--- src/rtl/alu_pkg.sv ---
// Shared types and defaults for the registered 4-bit ALU.
// Imported by alu_core and alu.
package alu_pkg;

    localparam int WIDTH_DEF = 4;

    typedef enum logic [1:0] {
        OP_ADD = 2'b00,
        OP_SUB = 2'b01,
        OP_CMP = 2'b10,
        OP_AND = 2'b11
    } op_t;

endpackage

--- src/rtl/alu_core.sv ---
// Combinational ALU datapath; only the selected result group is non-zero.
// Optional zero flag Z is built when ALU_ZERO_FLAG_EN is defined.
module alu_core
    import alu_pkg::*;
#(
    parameter int WIDTH = WIDTH_DEF
) (
    input  logic [1:0]       S,
    input  logic [WIDTH-1:0] A,
    input  logic [WIDTH-1:0] B,
    output logic [WIDTH-1:0] add_result,
    output logic             bit5,
    output logic [WIDTH-1:0] sub_result,
    output logic             sub_sign,
    output logic [WIDTH-1:0] and_result,
    output logic             GT,
    output logic             EQ,
    output logic             LT
`ifdef ALU_ZERO_FLAG_EN
    ,
    output logic             Z
`endif
);

    op_t            op;
    logic [WIDTH:0] sum;
    logic [WIDTH:0] diff;

    assign op = op_t'(S);

    // Both arithmetic results are one bit wider to keep carry and sign.
    always_comb begin
        sum  = {1'b0, A} + {1'b0, B};
        diff = {1'b0, A} - {1'b0, B};
    end

    // Drive the selected group; every other group is held at zero.
    always_comb begin
        add_result = '0;
        bit5       = 1'b0;
        sub_result = '0;
        sub_sign   = 1'b0;
        and_result = '0;
        GT         = 1'b0;
        EQ         = 1'b0;
        LT         = 1'b0;
`ifdef ALU_ZERO_FLAG_EN
        Z          = 1'b0;
`endif
        unique case (op)
            OP_ADD: begin
                {bit5, add_result} = sum;
`ifdef ALU_ZERO_FLAG_EN
                Z = (sum == '0);
`endif
            end
            OP_SUB: begin
                {sub_sign, sub_result} = diff;
`ifdef ALU_ZERO_FLAG_EN
                Z = (diff == '0);
`endif
            end
            OP_CMP: begin
                GT = (A > B);
                EQ = (A == B);
                LT = (A < B);
`ifdef ALU_ZERO_FLAG_EN
                Z = (A == B);
`endif
            end
            OP_AND: begin
                and_result = A & B;
`ifdef ALU_ZERO_FLAG_EN
                Z = ((A & B) == '0);
`endif
            end
        endcase
    end

endmodule

--- src/rtl/alu.sv ---
// Registered ALU top: one-cycle latency, async active-high reset.
// Define ALU_ZERO_FLAG_EN to add the registered zero flag output Z.
module alu
    import alu_pkg::*;
#(
    parameter int WIDTH = WIDTH_DEF
) (
    input  logic             clk,
    input  logic             rst,
    input  logic [1:0]       S,
    input  logic [WIDTH-1:0] A,
    input  logic [WIDTH-1:0] B,
    output logic [WIDTH-1:0] add_result,
    output logic             bit5,
    output logic [WIDTH-1:0] sub_result,
    output logic             sub_sign,
    output logic [WIDTH-1:0] and_result,
    output logic             GT,
    output logic             EQ,
    output logic             LT
`ifdef ALU_ZERO_FLAG_EN
    ,
    output logic             Z
`endif
);

    logic [WIDTH-1:0] c_add;
    logic             c_bit5;
    logic [WIDTH-1:0] c_sub;
    logic             c_sign;
    logic [WIDTH-1:0] c_and;
    logic             c_gt;
    logic             c_eq;
    logic             c_lt;
`ifdef ALU_ZERO_FLAG_EN
    logic             c_z;
`endif

    alu_core #(
        .WIDTH(WIDTH)
    ) u_core (
        .S         (S),
        .A         (A),
        .B         (B),
        .add_result(c_add),
        .bit5      (c_bit5),
        .sub_result(c_sub),
        .sub_sign  (c_sign),
        .and_result(c_and),
        .GT        (c_gt),
        .EQ        (c_eq),
        .LT        (c_lt)
`ifdef ALU_ZERO_FLAG_EN
        ,
        .Z         (c_z)
`endif
    );

    // Capture all result groups each edge; reset clears everything.
    always_ff @(posedge clk or posedge rst) begin
        if (rst) begin
            add_result <= '0;
            bit5       <= 1'b0;
            sub_result <= '0;
            sub_sign   <= 1'b0;
            and_result <= '0;
            GT         <= 1'b0;
            EQ         <= 1'b0;
            LT         <= 1'b0;
`ifdef ALU_ZERO_FLAG_EN
            Z          <= 1'b0;
`endif
        end else begin
            add_result <= c_add;
            bit5       <= c_bit5;
            sub_result <= c_sub;
            sub_sign   <= c_sign;
            and_result <= c_and;
            GT         <= c_gt;
            EQ         <= c_eq;
            LT         <= c_lt;
`ifdef ALU_ZERO_FLAG_EN
            Z          <= c_z;
`endif
        end
    end

endmodule

--- config.mk ---
export PLATFORM = ihp-sg13g2
export DESIGN_NAME = alu
export DESIGN_NICKNAME = d
export VERILOG_FILES = /design/src/rtl/alu_pkg.sv /design/src/rtl/alu_core.sv /design/src/rtl/alu.sv
export SDC_FILE = /design/constraint.sdc
export NUM_CORES = 1
export LEC_CHECK = 0
export BUFFER_PORTS_ARGS = -buffer_cell sg13g2_buf_2
export CAP_MARGIN = 20
export CORE_AREA = 20 20 83 86
export DETAILED_ROUTE_END_ITERATION = 10
export DIE_AREA = 0 0 103 106
export GPL_ROUTABILITY_DRIVEN = 0
export GPL_TIMING_DRIVEN = 0
export PLACE_DENSITY = 0.65
export SYNTH_ARGS = -nofsm -noshare
export SYNTH_HDL_FRONTEND = slang
export SYNTH_SLANG_ARGS = --single-unit
--- constraint.sdc ---
create_clock -name clk -period 0.9 [get_ports clk]
set_input_delay 0.045 -clock clk [delete_from_list [all_inputs] [get_ports clk]]
set_output_delay 0.045 -clock clk [all_outputs]
set_load 0.05 [all_outputs]
==> results of run 1 <==
[sequential cells by signal, summed over array words and instances, names as in the netlist]
| register | flops |
|---|---|
| EQ | 1 |
| sub_sign | 1 |
| sub_result | 4 |
| add_result | 4 |
| and_result | 4 |
| LT | 1 |
| GT | 1 |
| bit5 | 1 |
[power by group]
group,total [uW],switching (uW),internal (uW)
Sequential,1070,4.70,1060
Clock,283,163,120
Combinational,252,157,94.5
Total,1600,324,1280
[final timing paths]
kind	from	endpoint	cells past startpoint
min in group asynchronous	rst	sub_result[3]$_DFF_PP0_	2
worst max-delay path	B[2]	GT$_DFF_PP0_	6
worst min-delay path	S[0]	and_result[2]$_DFF_PP0_	2
max in group asynchronous	rst	add_result[0]$_DFF_PP0_	4
[cell usage in the layout, fill, tap and decap left out, types with 2 or more instances in the layout]
cell type and n:
sg13g2_nand2_1 5, sg13g2_a221oi_1 3, sg13g2_mux2_1 2, sg13g2_inv_1 6, sg13g2_a21oi_1 5, sg13g2_nor2b_1 6
sg13g2_and2_1 2, sg13g2_and3_1 2, sg13g2_buf_2 31, sg13g2_dfrbpq_1 17, sg13g2_nor2_1 13, sg13g2_nor3_1 5
sg13g2_xnor2_1 7, sg13g2_buf_1 5, sg13g2_o21ai_1 2, sg13g2_a21o_1 2, sg13g2_nand2b_1 6
[through the flow]
stage	setup WS [ns]	std cells	hold WS, ns
after global routing	0.0745	128	0.0472
after CTS	0.162	128	0.0424
after global placement	0.0488	116	0.233
final	0.164	128	0.0512
after floorplan	0.215	90	0.139
after detailed placement	-0.0287	120	0.231
[critical path, cell delays in order]
cell and delay [ns]:
sg13g2_buf_4 0.07, sg13g2_buf_1 0.15, sg13g2_xnor2_1 0.21, sg13g2_nand4_1 0.19, sg13g2_nand2b_1 0.08, sg13g2_nor3_1 0.04
[layer usage]
metal | share of wire (%) | wire (microns)
Metal5 | 0 | 0
Metal4 | 0.24 | 7
Metal3 | 47 | 1390
Metal2 | 53 | 1580
[logic make-up (layout without fill, tap and decap cells)]
kind of cell,count (synthesis),after routing,synth area share (%)
AOI/OAI and AO/OA,13,13,9.09
DFF,17,17,52.8
muxes,2,2,2.30
xor gates and xnor gates,7,7,6.44
buffers and inverters,6,44,3.91
and+or+nand+nor,45,45,25.4
[layout make-up]
cell class | count | area (sq um)
plain buffers | 3 | 45.4
repair buffers | 30 | 265
multi-input cells | 67 | 682
flip-flops and latches | 17 | 833
clock inverters | 3 | 16.3
fillers | 236 | 1870
clock buffers | 5 | 45.4
inverters | 3 | 16.3
==> out/results.md, run 1 <==
| Stage | Item | This run |
| --- | --- | --- |
| timing | Fin Setup TNS | 0 ns |
| grt | Metal2 track demand over resource in global routing | 10.6% |
| cts | Maximum level of the CTS H-tree | 2 |
| place | IO Port Bufs | 26 |
| floorplan | Core region area | 3770 sq um |
| grt | Number of antenna violations at the first check in global routing | 0 |
| critical path | Worst-path maximum fanout | 8 |
| floorplan | Initial core utilization | 41.8% |
| grt | Global-route usage over all layers | 4.13% |
| cts | Clock edge transition at the registers on the reported setup and hold paths | 0.05 ns |
| synthesis | Number of warnings reported in the yosys synthesis log | 1 |
| cts | Number of buffers created by CTS | 5 |
| finish | Layout cell share with drive strength beyond 1 | 26.6% |
| cts | Number of buffers inserted for hold repair after clock tree synthesis | 0 |
| cts | # clock sinks | 17 |
| finish | End-of-flow core utilization | 50.4% |
| synthesis | Synthesized instance count | 90 |
| grt | GRT Metal4 Usage | 0% |
| critical path | Endpoint arrival time on the critical path | 0.79 ns |
| grt | Global-route wire length before repair | 4.88 mm |
| floorplan | Total I/O pin count | 29 |
| synthesis | Leading cell types by total area after synthesis | sg13g2_dfrbpq_1, sg13g2_xnor2_1, sg13g2_nor2_1 |
| cts | Master cell of the clock root buffer | sg13g2_buf_2 |
| floorplan | Number of tap cells inserted | 0 |
| power and ir drop | Total power after layout | 1600 uW |
| synthesis | Largest area contributor in the netlist | sg13g2_dfrbpq_1 |
| route | First-pass detailed-route iteration total | 4 |
| cts | TritonCTS clock tree | built |
| place | Instance area at placement | 1840 sq um |
| timing | Number of max-slew violations in the final report | 0 |
| critical path | Category of the worst setup path launch point | primary input |
| outcome | Outcome | finished clean |
| timing | Period utilization | 81.8% |
| critical path | Required time at the endpoint of the critical path | 0.96 ns |
| synthesis | Sequential element share of the synthesized area | 52.8% |
| floorplan | Core Rows | 16 |
| finish | Final Instance Area | 1900 sq um |
| floorplan | Die Y-Extent | 106 microns |
| grt | Maximum number of pins on one net before global-route repair | 9 |
| timing | Final worst path period need | 0.736 ns |
| timing | Least-Margin Pin Slew | 0.217 ns |
| timing | Max Fclk | 1360 MHz |
| synthesis | Post-synthesis area per instance | 17.5 sq um |
| timing | RSZ-0062 raised after global routing | no |
| finish | Final nets | 139 |
| synthesis | Number of synthesized register bits | 17 |
| synthesis | Post-synthesis instance area | 1580 sq um |
| cts | Post-CTS setup repair buffer count | 0 |
| timing | Worst-case headroom to the max-slew limit | 91.3% |
| synthesis | Most frequent cell after synthesis | sg13g2_dfrbpq_1 |
| critical path | Setup crit end kind | register |
| synthesis | Synth top area share | 52.8% |
| route | Number of remaining DRC errors | 0 |
| flow run | Count of max-cap constraint violations | 0 |
| grt | Number of global-route vias before repair | 789 |
| worst hold path | Hold Crit Class | in -> reg |
| grt | Metal3 global-route usage | 6.52% |
| route | Number of DRC markers in iteration 0 | 27 |
| route | Routed wire length | 2.98 mm |
| cts | Maximum buffer depth of the clock tree | 2 |
| cts | Post-cts resize count | 0 |
| route | Count of nets left with antenna violations after detail routing | 0 |
| finish | Layout Area Growth over Synthesis | 20.7% |
| synthesis | Predominant post-synthesis flop cell | sg13g2_dfrbpq_1 |
| power and ir drop | Peak supply drop | 2620 uV |
| synthesis | Number of distinct library cells after synthesis | 25 |
| power and ir drop | Leakage dissipation | 0.123 uW |
| grt | GRT busiest layer | Metal2 |
| timing | Number of endpoints with negative hold slack in the final report | 0 |
| route | Drt via density | 5.52 |
| synthesis | Top cells by count, synth | sg13g2_dfrbpq_1, sg13g2_nor2_1, sg13g2_xnor2_1 |
| grt | Total congestion overflow | 0 |
| route | Routed vias | 707 |
| timing | Setup Viol. Count Final | 0 |
| synthesis | Syn Nets | 102 |
| finish | Number of antenna repair diodes | 0 |
| power and ir drop | Power Dens Cells | 841 nW/um^2 |
| place | HPWL Detailed | 2.47 mm |
| critical path | Classification of the worst setup path | in -> reg |
| route | Mean routed wirelength per cell | 23.3 microns |
| floorplan | Die boundary width | 103 microns |
| timing | Max-fanout violation count | 0 |
| floorplan | Die area | 10,900 sq um |
Power figures use the tool's default switching activity.
==> run 2, diff against run 1 <==
Clock period 0.9 ns to 0.8 ns, I/O delays scaled along.
==> run 2 against run 1 <==
Power is 13% higher; critical path depth did not move; core utilization is 0.38 points higher; setup slack lost 0.087 ns; final cell count increased by 1.6%; die area unchanged; non-clock buffer count grew 2; first-iteration DRC count is 19% higher; clock power is 13% higher; global-route usage unchanged; sequential share of layout area fell by 0.33 points; sequential power up 12%; critical path type unchanged; critical endpoint is now sub_result[3]$_DFF_PP0_.
==> out/results.md, run 2 (synthesis results as in run 1) <==
| Stage | Item | This run | Delta |
| --- | --- | --- | --- |
| critical path | Worst-path maximum fanout | 8 | unchanged |
| finish | Final Instance Area | 1920 sq um | +0.76% |
| flow run | Count of max-cap constraint violations | 0 | unchanged |
| floorplan | Die Y-Extent | 106 microns | unchanged |
| cts | Post-cts resize count | 0 | unchanged |
| timing | Period utilization | 90.5% |  |
| grt | Number of global-route vias before repair | 789 | unchanged |
| cts | Number of buffers created by CTS | 5 | unchanged |
| timing | Number of endpoints with negative hold slack in the final report | 0 | unchanged |
| timing | Number of max-slew violations in the final report | 0 | unchanged |
| outcome | Outcome | finished clean |  |
| timing | Final worst path period need | 0.724 ns |  |
| critical path | Endpoint arrival time on the critical path | 0.79 ns | about the same |
| floorplan | Total I/O pin count | 29 | unchanged |
| critical path | Required time at the endpoint of the critical path | 0.87 ns | -0.09 ns |
| cts | Master cell of the clock root buffer | sg13g2_buf_2 |  |
| critical path | Timing startpoint of the critical path | B[2] |  |
| finish | Most frequent cells in the layout | sg13g2_buf_2, sg13g2_dfrbpq_1, sg13g2_nor2_1 |  |
| critical path | Top delay family on crit path | buffers and inverters |  |
| timing | Fin Setup TNS | 0 ns | unchanged |
| worst hold path | Hold Crit Class | in -> reg |  |
| timing | Setup Viol. Count Final | 0 | unchanged |
| finish | Layout cell share with drive strength beyond 1 | 26.2% | -0.41 points |
| power and ir drop | Part of the total power dissipated in sequential elements | 66.4% | -0.2 points |
| route | Count of nets left with antenna violations after detail routing | 0 | unchanged |
| finish | Most common cell after layout, fill and taps aside | sg13g2_buf_2 |  |
| route | Drt via density | 5.55 | +0.55% |
| cts | TritonCTS clock tree | built |  |
| route | Mean routed wirelength per cell | 23.2 microns | -0.31% |
| finish | Number of antenna repair diodes | 0 | unchanged |
| power and ir drop | Peak supply drop | 3430 uV | +31% |
| timing | Max-fanout violation count | 0 | unchanged |
| route | Routed wire length | 3.01 mm | +1.2% |
| power and ir drop | Power Dens Cells | 942 nW/um^2 | +12% |
| critical path | Delay of the slowest critical-path stage | 0.18 ns | -0.03 ns |
| power and ir drop | Leakage dissipation | 0.122 uW | -0.79% |
| timing | Max Fclk | 1380 MHz |  |
| power and ir drop | Combinational power share | 15.9% | +0.2 points |
| power and ir drop | Net switching power of the design | 368 uW | +13% |
| critical path | Classification of the worst setup path | in -> reg |  |
| critical path | Crit-path cells | buf_4 > buf_1 > nor2b_1 > o21ai_1 > a22oi_1 > mux2_1 |  |
| finish | Fill cell total of the finished layout | 235 | -0.42% |
| floorplan | Die area | 10,900 sq um | unchanged |
| grt | Total congestion overflow | 0 | unchanged |
| floorplan | Number of tap cells inserted | 0 | unchanged |
| floorplan | Core Rows | 16 | unchanged |
| power and ir drop | Switching fraction of total power | 20.4% | +0.10 points |
| timing | RSZ-0062 raised after global routing | no |  |
| grt | Number of antenna violations at the first check in global routing | 0 | unchanged |
| route | Number of remaining DRC errors | 0 | unchanged |
| critical path | Bufs and invs on worst path | 2 | unchanged |
| finish | Area of the multi-input gates | 682 sq um | unchanged |
| grt | Maximum number of pins on one net before global-route repair | 9 | unchanged |
| power and ir drop | Clock share of power | 17.7% | about the same |
| finish | Regs by FF count | add_result (4), and_result (4), sub_result (4) |  |
| floorplan | Core region area | 3770 sq um | unchanged |
| place | IO Port Bufs | 26 | unchanged |
| worst hold path | Critical hold path startpoint | S[0] |  |
| timing | Least-Margin Pin Slew | 0.215 ns | -0.00258 ns |
| worst hold path | Endpoint, Worst Hold | and_result[2]$_DFF_PP0_ |  |
| finish | Register area | 833 sq um | unchanged |
| cts | # clock sinks | 17 | unchanged |
| finish | Layout Area Growth over Synthesis | 21.6% |  |
| critical path | Setup crit end kind | register |  |
| grt | Global-route wire length before repair | 4.88 mm | unchanged |
| place | HPWL Detailed | 2.47 mm | unchanged |
| finish | Final nets | 141 | +1.4% |
| cts | Maximum level of the CTS H-tree | 2 | unchanged |
| finish | End-of-flow core utilization | 50.8% | +0.38 points |
| grt | Global-route usage over all layers | 4.13% | unchanged |
| cts | Maximum buffer depth of the clock tree | 2 | unchanged |
| worst hold path | Worst hold path stage count | 2 | unchanged |
| route | First-pass detailed-route iteration total | 4 | unchanged |
| cts | Clock edge transition at the registers on the reported setup and hold paths | 0.05 ns | about the same |
| critical path | Category of the worst setup path launch point | primary input |  |
| floorplan | Initial core utilization | 41.8% | unchanged |
| power and ir drop | Internal power component | 1440 uW | +13% |
| place | Instance area at placement | 1840 sq um | unchanged |
| critical path | CP max stage cell | sg13g2_mux2_1 |  |
| route | Routed vias | 722 | +2.1% |
| timing | Worst-case headroom to the max-slew limit | 91.4% | +0.10 points |
| floorplan | Die boundary width | 103 microns | unchanged |
| route | Number of DRC markers in iteration 0 | 32 | +19% |
run 2: power groups by stage:
stage          Clock (uW)  Combinational (uW)  Sequential, uW
6_report              320                 288            1200
3_5_place_dp            0                 286            1220
2_1_floorplan           0                 126            1280
5_1_grt               361                 315            1200
4_1_cts               328                 287            1200
3_3_place_gp            0                 277            1220
run 2: worst max-delay path by stage:
stage,end,slack [ns],depth (start not counted)
6_report,sub_result[3]$_DFF_PP0_,0.08,6
5_1_grt,GT$_DFF_PP0_,0.002,6
4_1_cts,GT$_DFF_PP0_,0.07,6
3_5_place_dp,GT$_DFF_PP0_,-0.12,6
3_3_place_gp,sub_result[3]$_DFF_PP0_,-0.05,5
2_1_floorplan,sub_result[3]$_DFF_PP0_,0.12,5
run 2: metrics by stage:
step | hold slack [ns] | setup WS [ns] | power (uW) | std cells
4_1_cts | 0.0374 | 0.0673 | 1810 | 128
5_1_grt | 0.0422 | 0.00238 | 1870 | 130
3_5_place_dp | 0.226 | -0.124 | 1500 | 120
2_1_floorplan | 0.134 | 0.120 | 1410 | 90
3_3_place_gp | 0.228 | -0.0462 | 1490 | 116
6_report | 0.0435 | 0.0763 | 1810 | 130
run 2: layout make-up:
| class | count | area share (%) |
|---|---|---|
| buffer | 3 | 2.37 |
| sequential | 17 | 43.4 |
| multi-input combinational | 67 | 35.6 |
| clock buffer | 5 | 2.37 |
| timing repair buffer | 32 | 14.6 |
| inverter | 3 | 0.851 |
| clock inverter | 3 | 0.851 |
run 2: repair_timing:
item	CTS	global route
hold buffers	0	0
setup buffers	0	2
endpoints found under the setup margin	0	1
run 2: per-layer routing:
metal / vias to the layer above / part of all wire, % / wire length [microns] / GRT usage (%)
Metal2: 317 / 51 / 1540 / 10.6
Metal3: 11 / 46 / 1400 / 6.52
Metal1: 394 / - / - / -
Metal5: - / 0 / 0 / 0
Metal4: 0 / 2.6 / 77 / 0
==> run 3, diff against run 2 <==
Settings changed: ABC_AREA set to 1, PLACE_DENSITY 0.65 to not set.
==> run 3 against run 2 <==
Clock power up 1%; largest power group unchanged; maximum frequency up 23%; power down 2.0%; sequential cell count unchanged.
==> out/results.md, run 3 <==
| Stage | Item | This run | Delta |
| --- | --- | --- | --- |
| finish | Count of non-filler cells in the finished layout | 121 | -6.9% |
| grt | Number of antenna violations at the first check in global routing | 0 | unchanged |
| outcome | Outcome | finished clean |  |
| route | Drt via density | 4.92 | -11% |
| route | First-pass detailed-route iteration total | 4 | unchanged |
| route | Mean routed wirelength per cell | 21.5 microns | -7.1% |
| critical path | Category of the worst setup path launch point | primary input |  |
| floorplan | Core region area | 3770 sq um | unchanged |
| power and ir drop | Part of the total power dissipated in sequential elements | 67.8% | +1.4 points |
| synthesis | Post-synthesis instance area | 1380 sq um | -13% |
| timing | Period utilization | 73.6% | -17 points |
| timing | Final worst path period need | 0.589 ns | -0.135 ns |
| synthesis | Number of distinct library cells after synthesis | 15 | -40% |
| timing | Worst-case headroom to the max-slew limit | 90.9% | -0.58 points |
| cts | Post-CTS setup repair buffer count | 0 | unchanged |
| timing | Fin Setup TNS | 0 ns | unchanged |
| finish | Layout Area Growth over Synthesis | 23.9% |  |
| power and ir drop | Combinational power share | 13.9% | -2.0 points |
| synthesis | Predominant post-synthesis flop cell | sg13g2_dfrbpq_1 |  |
| floorplan | Die boundary width | 103 microns | unchanged |
| timing | Max-fanout violation count | 0 | unchanged |
| floorplan | Number of tap cells inserted | 0 | unchanged |
| finish | Fill cell total of the finished layout | 233 | -0.85% |
| power and ir drop | Net switching power of the design | 363 uW | -1.3% |
| cts | # clock sinks | 17 | unchanged |
| synthesis | Syn Nets | 95 | -6.9% |
| route | Routed wire length | 2.61 mm | -14% |
| finish | Number of antenna repair diodes | 0 | unchanged |
| synthesis | Number of synthesized register bits | 17 | unchanged |
| cts | Number of buffers created by CTS | 5 | unchanged |
| synthesis | Leading cell types by total area after synthesis | sg13g2_dfrbpq_1, sg13g2_nor2_1, sg13g2_nand2_1 |  |
| place | HPWL Detailed | 2.16 mm | -12% |
| critical path | Most used cell, CP | sg13g2_nand2_1 |  |
| cts | Number of buffers inserted for hold repair after clock tree synthesis | 0 | unchanged |
| finish | Most common cell after layout, fill and taps aside | sg13g2_buf_2 |  |
| power and ir drop | Leakage dissipation | 0.136 uW | +11% |
| power and ir drop | Internal power component | 1410 uW | -2.1% |
| finish | Most frequent cells in the layout | sg13g2_buf_2, sg13g2_dfrbpq_1, sg13g2_nor2_1 |  |
| timing | Setup Viol. Count Final | 0 | unchanged |
| synthesis | Top cells by count, synth | sg13g2_dfrbpq_1, sg13g2_nor2_1, sg13g2_nand2_1 |  |
| grt | Maximum number of pins on one net before global-route repair | 9 | unchanged |
| synthesis | Post-synthesis area per instance | 16.6 sq um | -5.2% |
| timing | RSZ-0062 raised after global routing | no |  |
| cts | Maximum buffer depth of the clock tree | 2 | unchanged |
| critical path | Required time at the endpoint of the critical path | 0.87 ns | about the same |
| timing | Max Fclk | 1700 MHz | +23% |
| floorplan | Die area | 10,900 sq um | unchanged |
| critical path | CP max stage cell | sg13g2_xnor2_1 |  |
| floorplan | Initial core utilization | 36.5% | -5.2 points |
| cts | Maximum level of the CTS H-tree | 2 | unchanged |
| critical path | Crit-path cells | buf_2 > xnor2_1 > nand2_1 > inv_2 > nand3_1 > nand2_1 > a21oi_1 |  |
| route | Routed vias | 595 | -18% |
| critical path | Worst-path maximum fanout | 5 | -3 |
| grt | Global-route usage over all layers | 3.75% | -0.39 points |
| finish | Area of the multi-input gates | 494 sq um | -28% |
| worst hold path | Critical hold path startpoint | B[3] |  |
| floorplan | Die Y-Extent | 106 microns | unchanged |
| critical path | Setup crit end kind | register |  |
| timing | Least-Margin Pin Slew | 0.229 ns | +0.0145 ns |
| route | Number of remaining DRC errors | 0 | unchanged |
| finish | Layout cell share with drive strength beyond 1 | 31.4% | +5.3 points |
| route | Count of nets left with antenna violations after detail routing | 0 | unchanged |
| power and ir drop | Power Dens Cells | 1040 nW/um^2 | +10% |
| synthesis | Number of warnings reported in the yosys synthesis log | 1 | unchanged |
| synthesis | Synthesized instance count | 83 | -7.8% |
| critical path | Endpoint arrival time on the critical path | 0.66 ns | -0.13 ns |
| floorplan | Core Rows | 16 | unchanged |
| cts | TritonCTS clock tree | built |  |
| synthesis | Sequential element share of the synthesized area | 60.4% | +7.6 points |
| grt | Total congestion overflow | 0 | unchanged |
| floorplan | Total I/O pin count | 29 | unchanged |
| worst hold path | Hold Crit Class | in -> reg |  |
| critical path | Delay of the slowest critical-path stage | 0.18 ns | about the same |
| finish | Register area | 833 sq um | unchanged |
| place | Instance area at placement | 1650 sq um | -11% |
| place | IO Port Bufs | 28 | +7.7% |
| timing | Post-Route Hold Slack | 0.0375 ns | -0.00594 ns |
| finish | Regs by FF count | add_result (4), and_result (4), sub_result (4) |  |
| critical path | Classification of the worst setup path | in -> reg |  |
| synthesis | Largest area contributor in the netlist | sg13g2_dfrbpq_1 |  |
| power and ir drop | Switching fraction of total power | 20.5% | +0.15 points |
| cts | Clock edge transition at the registers on the reported setup and hold paths | 0.05 ns | about the same |
| flow run | Count of max-cap constraint violations | 0 | unchanged |
| route | Number of DRC markers in iteration 0 | 9 | -72% |
| power and ir drop | Peak supply drop | 2460 uV | -28% |
| place | Placed Cells incl. Taps | 113 | -5.8% |
| critical path | Timing startpoint of the critical path | A[1] |  |
| power and ir drop | Clock share of power | 18.3% | +0.6 points |
| synthesis | Synth top area share | 60.4% | +7.6 points |
| finish | Final nets | 132 | -6.4% |
| cts | Master cell of the clock root buffer | sg13g2_buf_2 |  |
| finish | Final Instance Area | 1710 sq um | -11% |
| power and ir drop | Total power after layout | 1770 uW | -2.0% |
| timing | Number of endpoints with negative hold slack in the final report | 0 | unchanged |
| timing | Number of max-slew violations in the final report | 0 | unchanged |
| critical path | Top delay family on crit path | simple AND/OR/NAND/NOR gates |  |
| critical path | Bufs and invs on worst path | 2 | unchanged |
| grt | Number of global-route vias before repair | 623 | -21% |
| grt | Global-route wire length before repair | 4.13 mm | -15% |
| cts | Post-cts resize count | 0 | unchanged |
[run 3: cell types whose count changed after synthesis, moves of 3 or more]
cell	previous run	this run
sg13g2_a221oi_1	3	0
sg13g2_inv_1	3	7
sg13g2_nand2_1	5	14
sg13g2_nand2b_1	6	2
sg13g2_nor2_1	13	17
sg13g2_nor3_1	5	1
sg13g2_xnor2_1	7	4
[run 3: worst min-delay path: stages]
cell	delay (ns)
sg13g2_buf_2	0.07
sg13g2_nand2_1	0.05
sg13g2_nor2_1	0.03
[run 3: logic make-up (layout without fill, tap and decap cells)]
logic type,after synthesis,in the layout,synth area share (%)
xor+xnor,5,5,5.26
simple gates,44,44,25.3
buf+inv,9,47,3.82
compound gates,8,8,5.26
flops,17,17,60.4
[run 3: power by group through the flow]
stage          Clock [uW]  Combinational, uW  Sequential, uW
6_report              324                246            1200
5_1_grt               376                270            1200
4_1_cts               335                249            1200
3_5_place_dp            0                249            1220
3_3_place_gp            0                242            1220
2_1_floorplan           0               94.5            1290
[run 3: path summary, 6_finish.rpt]
check | depth (start not counted) | endpoint
setup / recovery | 7 | GT$_DFF_PP0_
hold / removal | 3 | and_result[3]$_DFF_PP0_
max in group asynchronous | 3 | sub_result[2]$_DFF_PP0_
min in group asynchronous | 2 | sub_sign$_DFF_PP0_
[run 3: area by class of cell]
cell class	count	share of cell area (%)
Multi-Input combinational cell	57	28.9
Clock inverter	3	0.955
Sequential cell	17	48.7
Inverter	9	3.08
Timing Repair Buffer	30	15.7
Clock buffer	5	2.65
[run 3: metrics by stage]
stage               setup WS (ns)  utilization (%)
finish                      0.211             45.3
global route                0.159             45.3
detailed placement        0.00858             43.7
floorplan                   0.200                -
global placement           0.0299             43.3
CTS                         0.212             45.3
[run 3: routing by layer]
metal	GRT usage [%]	routed length, microns	share of wire (%)	vias up
Metal1	-	-	-	342
Metal2	11.4	1630	63	253
Metal3	4.64	973	37	0
Metal4	0	0	0	0
Metal5	0	0	0	-
